`src/rtl/sipo_pkg.sv`:
```
`default_nettype none
// +------------------------------------------------------------------+
// | sipo_pkg: shared state type and constants for sipo_deserializer  |
// | Rev 1.0 - initial release                                        |
// +------------------------------------------------------------------+
package sipo_pkg;

    localparam int DEFAULT_WIDTH = 4;

`ifdef SIPO_PARITY_EN
    localparam int PARITY_BITS = 1;
`else
    localparam int PARITY_BITS = 0;
`endif

    typedef enum logic [0:0] {
        COLLECT = 1'b0,
        PENDING = 1'b1
    } state_e;

    function automatic int frame_len(input int width);
        return width + PARITY_BITS;
    endfunction

endpackage
`default_nettype wire

```
`src/rtl/sipo_bit_counter.sv`:
```
`default_nettype none
// +------------------------------------------------------------------+
// | sipo_bit_counter: frame bit counter, wraps on the last bit       |
// | Rev 1.0 - initial release                                        |
// +------------------------------------------------------------------+
module sipo_bit_counter #(
    parameter int CNT_W = 3
) (
    input  logic             clk,
    input  logic             rst,
    input  logic             inc,
    input  logic [CNT_W-1:0] frame_len,
    output logic [CNT_W-1:0] count,
    output logic             last
);

    logic [CNT_W-1:0] count_q;
    logic [CNT_W-1:0] count_d;

    assign last  = (count_q == (frame_len - CNT_W'(1)));
    assign count = count_q;

    always_comb begin
        count_d = count_q;
        if (inc) begin
            count_d = last ? '0 : (count_q + CNT_W'(1));
        end
    end

    always_ff @(posedge clk or negedge rst) begin
        if (!rst) begin
            count_q <= '0;
        end else begin
            count_q <= count_d;
        end
    end

endmodule
`default_nettype wire

```
`src/rtl/sipo_deserializer.sv`:
```
`default_nettype none
// +------------------------------------------------------------------+
// | sipo_deserializer: serial-in/parallel-out with a one-word output |
// | slot; optional even parity via SIPO_PARITY_EN.                   |
// | Rev 1.0 - initial release                                        |
// +------------------------------------------------------------------+
module sipo_deserializer
    import sipo_pkg::*;
#(
    parameter int WIDTH     = DEFAULT_WIDTH,
    parameter int MSB_FIRST = 1
) (
    input  logic             clk,
    input  logic             rst,
    input  logic             s_in,
    input  logic             s_valid,
    output logic             s_ready,
    output logic [WIDTH-1:0] p_out,
    output logic             p_valid,
    input  logic             p_ready,
    output logic             p_err
);

    localparam int FRAME = frame_len(WIDTH);
    localparam int CNT_W = $clog2(FRAME + 1);

    state_e             state_q, state_d;
    logic [WIDTH-1:0]   shift_q, shift_d;
    logic [WIDTH-1:0]   p_out_q, p_out_d;
    logic               p_valid_q, p_valid_d;
    logic               p_err_q, p_err_d;
    logic               pend_err_q, pend_err_d;

    logic               w_accept;
    logic               w_last;
    logic [CNT_W-1:0]   w_count;
    logic               w_data_phase;
    logic               w_shift_en;
    logic [WIDTH-1:0]   w_shifted;
    logic               w_err_new;

    assign s_ready  = rst & (state_q == COLLECT);
    assign w_accept = s_valid & s_ready;

    sipo_bit_counter #(
        .CNT_W (CNT_W)
    ) u_bit_counter (
        .clk       (clk),
        .rst       (rst),
        .inc       (w_accept),
        .frame_len (CNT_W'(FRAME)),
        .count     (w_count),
        .last      (w_last)
    );

    // The parity bit (count == WIDTH) is consumed but never shifted into the word.
    assign w_data_phase = (w_count < CNT_W'(WIDTH));
    assign w_shift_en   = w_accept & w_data_phase;

    generate
        if (MSB_FIRST != 0) begin : g_msb_first
            assign w_shifted = {shift_q[WIDTH-2:0], s_in};
        end else begin : g_lsb_first
            assign w_shifted = {s_in, shift_q[WIDTH-1:1]};
        end
    endgenerate

`ifdef SIPO_PARITY_EN
    assign w_err_new = (^shift_q) ^ s_in;
`else
    assign w_err_new = 1'b0;
`endif

    always_comb begin
        shift_d = shift_q;
        if (w_shift_en) begin
            shift_d = w_shifted;
        end
    end

    always_comb begin
        state_d    = state_q;
        p_out_d    = p_out_q;
        p_valid_d  = p_valid_q;
        p_err_d    = p_err_q;
        pend_err_d = pend_err_q;
        case (state_q)
            COLLECT: begin
                if (w_accept && w_last) begin
                    if (!p_valid_q || p_ready) begin
                        p_out_d   = shift_d;
                        p_err_d   = w_err_new;
                        p_valid_d = 1'b1;
                    end else begin
                        pend_err_d = w_err_new;
                        state_d    = PENDING;
                    end
                end else if (p_valid_q && p_ready) begin
                    p_valid_d = 1'b0;
                end
            end
            PENDING: begin
                // p_valid is always set here, so p_ready alone frees the slot.
                if (p_ready) begin
                    p_out_d   = shift_q;
                    p_err_d   = pend_err_q;
                    p_valid_d = 1'b1;
                    state_d   = COLLECT;
                end
            end
            default: state_d = COLLECT;
        endcase
    end

    always_ff @(posedge clk or negedge rst) begin
        if (!rst) begin
            state_q    <= COLLECT;
            shift_q    <= '0;
            p_out_q    <= '0;
            p_valid_q  <= 1'b0;
            p_err_q    <= 1'b0;
            pend_err_q <= 1'b0;
        end else begin
            state_q    <= state_d;
            shift_q    <= shift_d;
            p_out_q    <= p_out_d;
            p_valid_q  <= p_valid_d;
            p_err_q    <= p_err_d;
            pend_err_q <= pend_err_d;
        end
    end

    assign p_out   = p_out_q;
    assign p_valid = p_valid_q;
    assign p_err   = p_err_q;

endmodule
`default_nettype wire
```
`config.mk`:
```
export PLATFORM = ihp-sg13g2
export DESIGN_NAME = sipo_deserializer
export DESIGN_NICKNAME = d
export VERILOG_FILES = /design/src/rtl/sipo_pkg.sv /design/src/rtl/sipo_bit_counter.sv /design/src/rtl/sipo_deserializer.sv
export SDC_FILE = /design/constraint.sdc
export NUM_CORES = 1
export LEC_CHECK = 0
export BUFFER_PORTS_ARGS = -buffer_cell sg13g2_buf_2
export CORE_AREA = 17 17 80 83
export CTS_CLUSTER_SIZE = 4
export DETAILED_ROUTE_END_ITERATION = 12
export DIE_AREA = 0 0 97 100
export PLACE_DENSITY = 0.51
export SLEW_MARGIN = 10
export SYNTH_ARGS = -nofsm -noshare
export SYNTH_HDL_FRONTEND = slang
export SYNTH_HIERARCHICAL = 1
export SYNTH_SLANG_ARGS = --single-unit
```
`constraint.sdc`:
```
create_clock -name clk -period 1.6 [get_ports clk]
set_clock_uncertainty 0.15 [all_clocks]
set_input_delay 0.16 -clock clk [delete_from_list [all_inputs] [get_ports clk]]
set_output_delay 0.16 -clock clk [all_outputs]
set_load 0.01 [all_outputs]
```
==> impl_results.md, run 1 <==
- Outcome: finished, final reports clean
- Number of vias per cell: ~5.0
- Die Span Y: ~100 um
- Routability cong.: between 0.4 and 0.5
- Num CTS Buffers: 3
- Total Power: 1.02 mW
- Global-route usage over all layers: 0.0310
- H-tree levels: 1
- Layout net count: roughly 110
- Pins over their fanout limit: 0
- WP data required: between 1.5 and 2 ns
- Placement Setup Slack: between 0.15 and 0.2 ns
- Ant. Diodes: 0
- PwrDens: about 690 nW/um^2
- Data arrival, critical path: 1.34 ns
- CTS Sinks: 13
- Final setup viols: 0
- Nature of the critical path endpoint: register
- Cell leakage power: between 100 and 150 nW
- Clk slew on worst S/H paths: 0.07 ns
- Routed Wire Length: roughly 1.8 mm
- Hpwl dp: 1.40 mm
- # DRC: 0
- Number of antenna-violating nets in the routed design: 0
- CTS tree: done
- 1st-pass router iterations: 4
- Unrepaired setup endpoints after global routing: false
- Filler instances: about 240
- Critical path class: reg -> reg
- First-pass GRT wire length: 3.15 mm
- Fin. Hold Viols: 0
- Initial antenna violation count: 0
- DR iter-0 viols: 11
- Tightest Pin Transition: 0.222 ns
- Yosys warns: 4
- Relative slew slack: 0.911
- Initial Utilization: 0.329
- Core area: ~3800 sq um
- Layout cell share with drive strength beyond 1: 0.212
- # IOs: 12
- Root Buffer: buf_2
- Port bufs: 10
- VDD IR-drop max: 5740 uV
- Post-CTS Setup Repair Bufs: 0
- Die width: just under 100 um
- Crit-path max FO: 5
- Final Max Tran Viols: 0
- Final Worst Setup Slack: around 0.18 ns
- Distinct cells, synth: 25
- Min Tclk post-route: between 1 and 1.5 ns
- Hold Path Class: in -> reg
- Cells after synthesis: 68
- Max cap viols: 0
- Die area: around 9700 sq um
- Drt wl/cell: 18.6 um
- Seq cells post-synth: 13
- Peak Freq: between 700 and 800 MHz
- Startpoint types: register
- Total negative slack: 0 ns
- Most used DFF post-synth: dfrbpq_1
- FP Rows: 16
- # Taps: 0
- Largest net degree at the start of global routing: 9
- Mapped cell area: 1240 sq um
- Gr ovfl total: 0
- Final period util: 0.890
- Longest Clk Path Bufs: 2
- DR vias: 498
- Synth-to-layout area growth: 20.3%
- Mean Syn Cell Area: about 18 sq um
- Skew-Pair Late Insertion Delay: 0.17 ns
- Sequential share of the synthesized area: 0.513
- Number of global-route vias before repair: approximately 550
==> worst paths after layout <==
path                                        start                     end  slack, ns  depth (start not counted)
hold reg to reg                          p_out[1]                p_out[1]       0.18                          1
setup / recovery           u_bit_counter/count[2]                p_out[2]       0.18                          8
max in group asynchronous                     rst                p_out[3]       0.94                          2
min in group asynchronous                     rst  u_bit_counter/count[2]       0.06                          1
setup reg to reg           u_bit_counter/count[2]                p_out[2]       0.18                          8
hold / removal                               s_in              shift_q[0]       0.04                          2
==> synth_stat cells (all sizes together), types with 4 or more instances <==
library cell / n / area, sq um
dfrbpq: 13 / 637
mux2: 8 / 152
a21oi: 6 / 54.4
and2: 5 / 45.4
inv: 5 / 27.2
nor2b: 5 / 49.0
nand3: 4 / 36.3
==> layout make-up <==
class,instances,area (sq um),area share
Sequential cell,13,639,0.428
Clock inverter,1,5.44,0.00365
Tie cell,17,123,0.0826
Multi-Input combinational cell,46,541,0.362
Inverter,5,27.2,0.0182
Clock buffer,3,27.2,0.0182
Timing Repair Buffer,14,131,0.0875
==> through the flow <==
stage          cells  area (sq um)  hold WS (ns)   util
4_1_cts           99          1490        0.0327  0.395
3_3_place_gp      94          1440         0.143  0.382
2_1_floorplan     83          1350        0.0627      -
6_report          99          1490        0.0377  0.396
3_5_place_dp      94          1440         0.137  0.382
5_1_grt           99          1490        0.0204  0.396
==> routing by layer <==
| layer | GRT usage | wire, um | part of all wire |
|---|---|---|---|
| Metal2 | 0.0831 | 1050 | 0.57 |
| Metal3 | 0.0463 | 773 | 0.42 |
| Metal4 | 0 | 14 | 0.0076 |
| Metal5 | 0 | 0 | 0 |
==> report_power, final <==
group	internal [mW]	switching (mW)
registers	0.605	0.0551
clock network	0.0396	0.0667
logic	0.145	0.112
==> cells by family (layout without fill, tap and decap cells) <==
group / Yosys count / after routing / synth area share
simple gates: 24 / 24 / 0.187
flops: 13 / 13 / 0.513
compound gates: 12 / 12 / 0.102
mux: 8 / 8 / 0.123
buf+inv: 7 / 23 / 0.0395
other cells: 2 / 17 / 0.0117
xor+xnor: 2 / 2 / 0.0234
==> critical path, stage by stage, from the launching register on <==
cell and delay (ns):
dfrbpq_2 0.23, xnor2_1 0.12, nor3_2 0.10, a221oi_1 0.10, a21oi_1 0.10, nand3_1 0.12, a21oi_1 0.10, buf_2 0.13
mux2_1 0.17
==> cell usage in the layout (no fill, tap or decap) <==
master	Yosys	routed
a21oi_1	6	6
or3_1	1	1
xnor2_1	2	2
mux2_1	4	4
tiehi	1	4
nand3_1	4	4
a21o_1	2	2
buf_1	1	2
dlygate4sd3_1	0	1
a221oi_1	2	2
nor2b_1	4	4
or2_1	1	1
inv_1	5	6
and2_1	5	5
nand2b_1	2	2
tielo	1	13
nand4_1	1	1
buf_2	0	14
mux2_2	4	4
nand2_1	2	2
o21ai_1	2	2
nor3_1	1	1
dfrbpq_2	0	1
dfrbpq_1	13	12
nor3_2	1	1
nor2b_2	1	1
nor4_1	1	1
==> state kept, by name, summed over array words and instances, names as in the netlist <==
| signal | cells |
|---|---|
| p_out | 4 |
| shift_q | 4 |
| u_bit_counter/count | 3 |
| p_valid | 1 |
| state_q | 1 |
==> repair_timing <==
action,CTS,global route
hold buffers,1,0
hold endpoints to repair,1,0
endpoints found under the setup margin,0,4
resized for setup,0,1
No activity file was read; power rests on OpenSTA's default activity.
==> inputs of run 2 (changes only) <==
Settings changed: ABC_AREA from default to 1.
==> run 2 against run 1 <==
Register-to-register slack better by 0.17 ns; critical path depth is 2 higher; wire length is 2.9% lower; total power is 0.35% lower; count of clock-buffer cells in the layout stayed put; non-clock buffer count is 2 lower; critical endpoint unchanged; combinational power is 3% lower; critical path type unchanged; largest power group unchanged; design area is 3.2% lower.
==> impl_results.md, run 2 <==
- Commonest cells after routing, fill and taps aside: nand2_1 (26), buf_2 (13), dfrbpq_1 (13), inv_1 (8), tielo (7) (was buf_2 (14), tielo (13), dfrbpq_1 (12), inv_1 (6), a21oi_1 (6))
- DP Area: 1400 sq um (was 1440 sq um)
- Die area: 9700 sq um (unchanged)
- Die Span Y: 100 um (unchanged)
- Number of vias per cell: 4.82 (was 5.03)
- Dpl cells: 100 (was 94)
- CP bufs+invs: 1 (unchanged)
- Num CTS Buffers: 3 (unchanged)
- Clock power share: 0.101 (was 0.104)
- Post-CTS sizing: 0 (unchanged)
- Hpwl dp: 1.46 mm (was 1.40 mm)
- Distinct cells, synth: 20 (was 25)
- Most common library cells after synthesis: nand2_1 (26), dfrbpq_1 (13), inv_1 (7), nor2b_1 (5) (was dfrbpq_1 (13), a21oi_1 (6), and2_1 (5), inv_1 (5))
- Critical Path, Cell by Cell: nor2b_1, nand2_1, nand2_2, nand2_2, inv_1, nand3_1, nand2_1, nand2_2, nand2_1, nand2_1 (was xnor2_1, nor3_2, a221oi_1, a21oi_1, nand3_1, a21oi_1, buf_2, mux2_1)
- Number of antenna-violating nets in the routed design: 0 (unchanged)
- CTS Sinks: 13 (unchanged)
- Final Max Tran Viols: 0 (unchanged)
- Final setup viols: 0 (unchanged)
- CP delay by family, top: simple AND/OR/NAND/NOR gates (was compound AO/OA/AOI/OAI gates)
- Switching share of total power: 0.241 (was 0.229)
- Min Tclk post-route: 1.25 ns (was 1.42 ns)
- Mean Syn Cell Area: 15.2 sq um (was 18.3 sq um)
- Post-CTS Setup Repair Bufs: 0 (unchanged)
- Slowest stage cell, crit path: dfrbpq_1 (was dfrbpq_2)
- Seq cells post-synth: 13 (unchanged)
- Unrepaired setup endpoints after global routing: false (unchanged)
- Global-route usage over all layers: 0.0292 (was 0.0310)
- Hold Path Class: in -> async (was in -> reg)
- VDD IR-drop max: 7530 uV (was 5740 uV)
- R2r endpoint: p_out[2] (unchanged)
- WP depth: 10 (was 8)
- PwrDens: 705 nW/um^2 (was 685 nW/um^2)
- # Taps: 0 (unchanged)
- Total negative slack: 0 ns (unchanged)
- Number of global-route vias before repair: 540 (was 551)
- Initial Utilization: 0.331 (was 0.329)
- WP data required: 1.51 ns (was 1.52 ns)
- Max cap viols: 0 (unchanged)
- Crit Reg-Reg Startpoint: u_bit_counter/count[0] (was u_bit_counter/count[2])
- Share of power burned in registers: 0.655 (was 0.645)
- Port bufs: 10 (unchanged)
- Crit-path max FO: 5 (unchanged)
- Tightest Pin Transition: 0.222 ns (about the same)
- Largest net degree at the start of global routing: 9 (unchanged)
- Gr ovfl total: 0 (unchanged)
- Synth-to-layout area growth: 15.8% (was 20.3%)
- Final period util: 0.783 (was 0.890)
- Root Buffer: buf_2 (unchanged)
- CTS tree: done (unchanged)
- H-tree levels: 1 (unchanged)
- Nature of the critical path endpoint: register (unchanged)
- First-pass GRT wire length: 3.07 mm (was 3.15 mm)
- Final cell count without fillers: 105 (was 99)
- Final Cell Area: 1450 sq um (was 1490 sq um)
- Most common cell in the synthesized netlist: nand2_1 (was dfrbpq_1)
- Ant. Diodes: 0 (unchanged)
- Yosys warns: 4 (unchanged)
- Mapped cell area: 1250 sq um (was 1240 sq um)
- Layout net count: 111 (was 105)
- R2R cell count: 10 (was 8)
- Data arrival, critical path: 1.16 ns (was 1.34 ns)
- Largest area contributor in the netlist: dfrbpq_1 (unchanged)
- Clk slew on worst S/H paths: 0.07 ns (about the same)
- Critical path class: reg -> reg (unchanged)
- Total Power: 1.02 mW (about the same)
- 1st-pass router iterations: 4 (unchanged)
- Drt wl/cell: 17.0 um (was 18.6 um)
- Relative slew slack: 0.911 (about the same)
- # DRC: 0 (unchanged)
- DR iter-0 viols: 23 (was 11)
- CP endpoint: p_out[2] (unchanged)
- Outcome: finished, final reports clean (unchanged)
- Psw: 0.246 mW (was 0.234 mW)
- Cell leakage power: 150 nW (was 149 nW)
- Cells after synthesis: 82 (was 68)
- R2R Setup Slk: 0.35 ns (was 0.18 ns)
- Skew-Pair Late Insertion Delay: 0.17 ns (about the same)
- # IOs: 12 (unchanged)
- Initial antenna violation count: 0 (unchanged)
- Fin. Hold Viols: 0 (unchanged)
- Core area: 3770 sq um (unchanged)
- Max incr delay on CP: 0.25 ns (was 0.23 ns)
- Yosys top cell area share: 0.510 (was 0.513)
- P_int: 0.774 mW (was 0.789 mW)
- CP startpoint: u_bit_counter/count[0] (was u_bit_counter/count[2])
- Most frequent CP cell: nand2_1 (was a21oi_1)
- FP Rows: 16 (unchanged)
- Filler instances: 248 (was 238)
- CTS Hold Bufs: 1 (unchanged)
- Peak Freq: 799 MHz (was 702 MHz)
- Startpoint types: register (unchanged)
- Top post-synthesis cells by area: dfrbpq_1 (51%), nand2_1 (15%), xnor2_1 (4.7%), nor2b_1 (3.6%), nand2_2 (3.5%) (was dfrbpq_1 (51%), mux2_2 (6.4%), mux2_1 (5.8%), a21oi_1 (4.4%), and2_1 (3.7%))
- Routability cong.: 0.473 (was 0.455)
- Routed Wire Length: 1.79 mm (was 1.84 mm)
- Pins over their fanout limit: 0 (unchanged)
- Longest Clk Path Bufs: 2 (unchanged)
- DR vias: 506 (was 498)
- Most used DFF post-synth: dfrbpq_1 (unchanged)
- Layout cell share with drive strength beyond 1: 0.219 (was 0.212)
- Commonest non-fill, non-tap cell in the layout: nand2_1 (was buf_2)
- Sequential share of the synthesized area: 0.510 (was 0.513)
- Die width: 97 um (unchanged)
- Gate power share: 0.245 (was 0.251)
run 2: cell count changes after synthesis, moves of 3 or more:
| cell | previous run | this run |
|---|---|---|
| mux2_2 | 4 | 0 |
| a21oi_1 | 6 | 2 |
| nand4_1 | 1 | 4 |
| nand2_2 | 0 | 4 |
| and2_1 | 5 | 1 |
| nand2_1 | 2 | 26 |
| mux2_1 | 4 | 0 |
run 2: power groups by stage:
stage | Clock, mW | Combinational [mW] | Sequential, mW
2_1_floorplan | 0 | 0.167 | 0.675
6_report | 0.103 | 0.250 | 0.667
3_5_place_dp | 0 | 0.251 | 0.677
3_3_place_gp | 0 | 0.246 | 0.676
5_1_grt | 0.116 | 0.286 | 0.679
4_1_cts | 0.105 | 0.254 | 0.668
run 2: worst min-delay path by stage:
stage,start,to,cells past startpoint
floorplan,p_ready,p_valid,1
global placement,p_out[3],p_out[3],2
detailed placement,p_out[0],p_out[0],2
CTS,rst,p_valid,1
global route,rst,p_valid,1
finish,rst,p_valid,1
run 2: layout make-up:
class | count | area [sq um] | area share
timing repair buffer | 12 | 114 | 0.0790
tie | 10 | 72.6 | 0.0502
clock buffer | 3 | 27.2 | 0.0188
sequential | 13 | 637 | 0.440
clock inverter | 1 | 5.44 | 0.00376
inverter | 8 | 45.4 | 0.0314
multi-input combinational | 58 | 544 | 0.376
run 2: metal layers:
metal | track usage | wire [um]
Metal5 | 0 | 0
Metal4 | 0 | 11
Metal2 | 0.0810 | 1100
Metal3 | 0.0418 | 679
run 2: logic make-up (layout without fill, tap and decap cells):
| logic type | Yosys count | in the layout | synth area share |
|---|---|---|---|
| flops | 13 | 13 | 0.510 |
| buf+inv | 9 | 24 | 0.0422 |
| compound gates | 4 | 4 | 0.0334 |
| xor+xnor | 6 | 6 | 0.0698 |
| simple gates | 48 | 48 | 0.333 |
| other cells | 2 | 10 | 0.0116 |
run 2: metrics by stage:
stage / hold WS [ns] / utilization / worst slack, ns
after floorplan: 0.0838 / - / 0.488
after global placement: 0.132 / 0.370 / 0.367
after detailed placement: 0.135 / 0.370 / 0.359
after CTS: 0.0629 / 0.383 / 0.332
after global routing: 0.0640 / 0.383 / 0.181
final: 0.0640 / 0.383 / 0.348
==> inputs of run 3 (changes only) <==
Clock period 1.6 ns to 1.2 ns, I/O delays scaled along.
==> run 3 against run 2 <==
Sequential power increased by 30%; fmax increased by 7.6%; clock power increased by 35%; utilization increased by 1.5 points; setup slack got worse by 0.31 ns; die area unchanged; non-clock buffer count increased by 5; global-route usage decreased by 0.089 points; via count increased by 4.9%; wire length decreased by 0.17%; sequential share of layout area decreased by 1.6 points; count of clock-buffer cells in the layout unchanged; largest cell class unchanged; largest power group unchanged.
==> impl_results.md, run 3 (synthesized netlist as in run 2, its figures left out) <==
- Drt wl/cell: 16.2 um (was 17.0 um)
- Total Power: 1.40 mW (was 1.02 mW)
- Final Max Tran Viols: 0 (unchanged)
- Max cap viols: 0 (unchanged)
- Die width: 97 um (unchanged)
- Outcome: finished, final reports clean (unchanged)
- Number of vias per cell: 4.83 (was 4.82)
- Core area: 3770 sq um (unchanged)
- DR iter-0 viols: 12 (was 23)
- Tightest Pin Transition: 0.212 ns (was 0.222 ns)
- CTS Sinks: 13 (unchanged)
- Skew-Pair Late Insertion Delay: 0.17 ns (about the same)
- Fin. Hold Viols: 0 (unchanged)
- Longest Clk Path Bufs: 2 (unchanged)
- Placement Setup Slack: 0.0545 ns (was 0.359 ns)
- Ant. Diodes: 0 (unchanged)
- Global-route usage over all layers: 0.0283 (was 0.0292)
- Filler instances: 247 (was 248)
- Number of global-route vias before repair: 493 (was 540)
- Hold Path Class: in -> reg (was in -> async)
- Routed Wire Length: 1.79 mm (about the same)
- Port bufs: 10 (unchanged)
- Dpl cells: 104 (was 100)
- FP Rows: 16 (unchanged)
- Cell leakage power: 147 nW (was 150 nW)
- DR vias: 531 (was 506)
- Die Span Y: 100 um (unchanged)
- Nature of the critical path endpoint: register (unchanged)
- Pins over their fanout limit: 0 (unchanged)
- Clk slew on worst S/H paths: 0.07 ns (about the same)
- Utilization after layout: 0.399 (was 0.383)
- Synth-to-layout area growth: 20.5% (was 15.8%)
- WP data required: 1.12 ns (was 1.51 ns)
- H-tree levels: 1 (unchanged)
- Data arrival, critical path: 1.08 ns (was 1.16 ns)
- First-pass GRT wire length: 2.87 mm (was 3.07 mm)
- # IOs: 12 (unchanged)
- Number of antenna-violating nets in the routed design: 0 (unchanged)
- PwrDens: 929 nW/um^2 (was 705 nW/um^2)
- Final Worst Setup Slack: 0.0357 ns (was 0.348 ns)
- Relative slew slack: 0.915 (was 0.911)
- Final setup viols: 0 (unchanged)
- Startpoint types: register (unchanged)
- Commonest non-fill, non-tap cell in the layout: nand2_1 (unchanged)
- Num CTS Buffers: 3 (unchanged)
- Unrepaired setup endpoints after global routing: true (was false)
- Commonest cells after routing, fill and taps aside: nand2_1 (21), buf_2 (13), dfrbpq_1 (12), nand2_2 (9) (was nand2_1 (26), buf_2 (13), dfrbpq_1 (13), inv_1 (8), tielo (7))
- Crit Reg-Reg Startpoint: u_bit_counter/count[1] (was u_bit_counter/count[0])
- Crit-path max FO: 5 (unchanged)
- Min Tclk post-route: 1.16 ns (was 1.25 ns)
- Final cell count without fillers: 110 (was 105)
- CP startpoint: u_bit_counter/count[1] (was u_bit_counter/count[0])
- Initial antenna violation count: 0 (unchanged)
- Hpwl dp: 1.44 mm (was 1.46 mm)
- Root Buffer: buf_2 (unchanged)
- Critical path class: reg -> reg (unchanged)
- Layout cell share with drive strength beyond 1: 0.273 (was 0.219)
- Peak Freq: 859 MHz (was 799 MHz)
- Min-delay src: s_in
- # Taps: 0 (unchanged)
- Hold slack: 0.0174 ns (was 0.0640 ns)
- Routability cong.: 0.462 (was 0.473)
- Initial Utilization: 0.331 (unchanged)
- Die area: 9700 sq um (unchanged)
- Largest net degree at the start of global routing: 9 (unchanged)
- VDD IR-drop max: 8550 uV (was 7530 uV)
- # DRC: 0 (unchanged)
- 1st-pass router iterations: 4 (unchanged)
- Gr ovfl total: 0 (unchanged)
- Final period util: 0.970 (was 0.783)
- Layout net count: 116 (was 111)
- CTS tree: done (unchanged)
## run 3: cell types whose count changed in the layout (fill, tap and decap cells not counted)
cell,before,now
nand2_2,4,9
nand2_1,26,21
dfrbpq_2,0,1
dfrbpq_1,13,12
buf_1,1,6
inv_1,8,7
inv_2,1,2
## run 3: per-stage QoR
stage / setup TNS, ns / instance area (sq um)
floorplan: 0 / 1310
global placement: 0 / 1430
detailed placement: 0 / 1430
CTS: 0 / 1480
global route: -0.285 / 1500
finish: 0 / 1500
## run 3: final timing paths
check / end / slack (ns) / cells after the start
hold / removal: shift_q[0] / 0.02 / 3
setup / recovery: p_out[3] / 0.04 / 10
max in group asynchronous: p_out[3] / 0.46 / 3
hold reg to reg: p_out[2] / 0.15 / 2
min in group asynchronous: u_bit_counter/count[1] / 0.15 / 2
setup reg to reg: p_out[3] / 0.04 / 10
## run 3: layout make-up
| cell class | count | area, sq um | area share |
|---|---|---|---|
| Timing Repair Buffer | 17 | 151 | 0.100 |
| Clock buffer | 3 | 27.2 | 0.0181 |
| Sequential cell | 13 | 639 | 0.425 |
| Clock inverter | 1 | 5.44 | 0.00362 |
| Multi-Input combinational cell | 58 | 562 | 0.374 |
| Inverter | 8 | 47.2 | 0.0314 |
| Tie cell | 10 | 72.6 | 0.0483 |
## run 3: what timing repair did
item,in CTS,in global routing
hold buffers,1,0
endpoints found under the setup margin,0,5
setup buffers,0,1
resized for setup,0,7
hold endpoints to repair,1,0
## run 3: power by group
| group | internal, mW | switching (mW) |
|---|---|---|
| registers | 0.815 | 0.0491 |
| clock network | 0.0527 | 0.0857 |
| logic | 0.191 | 0.203 |
## run 3: per-layer routing
| metal | wire, um | GRT usage | up-vias |
|---|---|---|---|
| Metal1 | - | - | 311 |
| Metal2 | 1020 | 0.0804 | 218 |
| Metal3 | 751 | 0.0391 | 2 |
| Metal4 | 13 | 0 | 0 |
| Metal5 | 0 | 0 | - |
## run 3: worst max-delay path, stage by stage (launching register included)
cell and delay, ns:
dfrbpq_2 0.21, xor2_1 0.10, nand2_1 0.07, nand2_2 0.04
nand2_2 0.06, inv_2 0.03, nand3_1 0.13, nand2_1 0.08
nand2_2 0.10, nand2_1 0.06, nand2_1 0.05
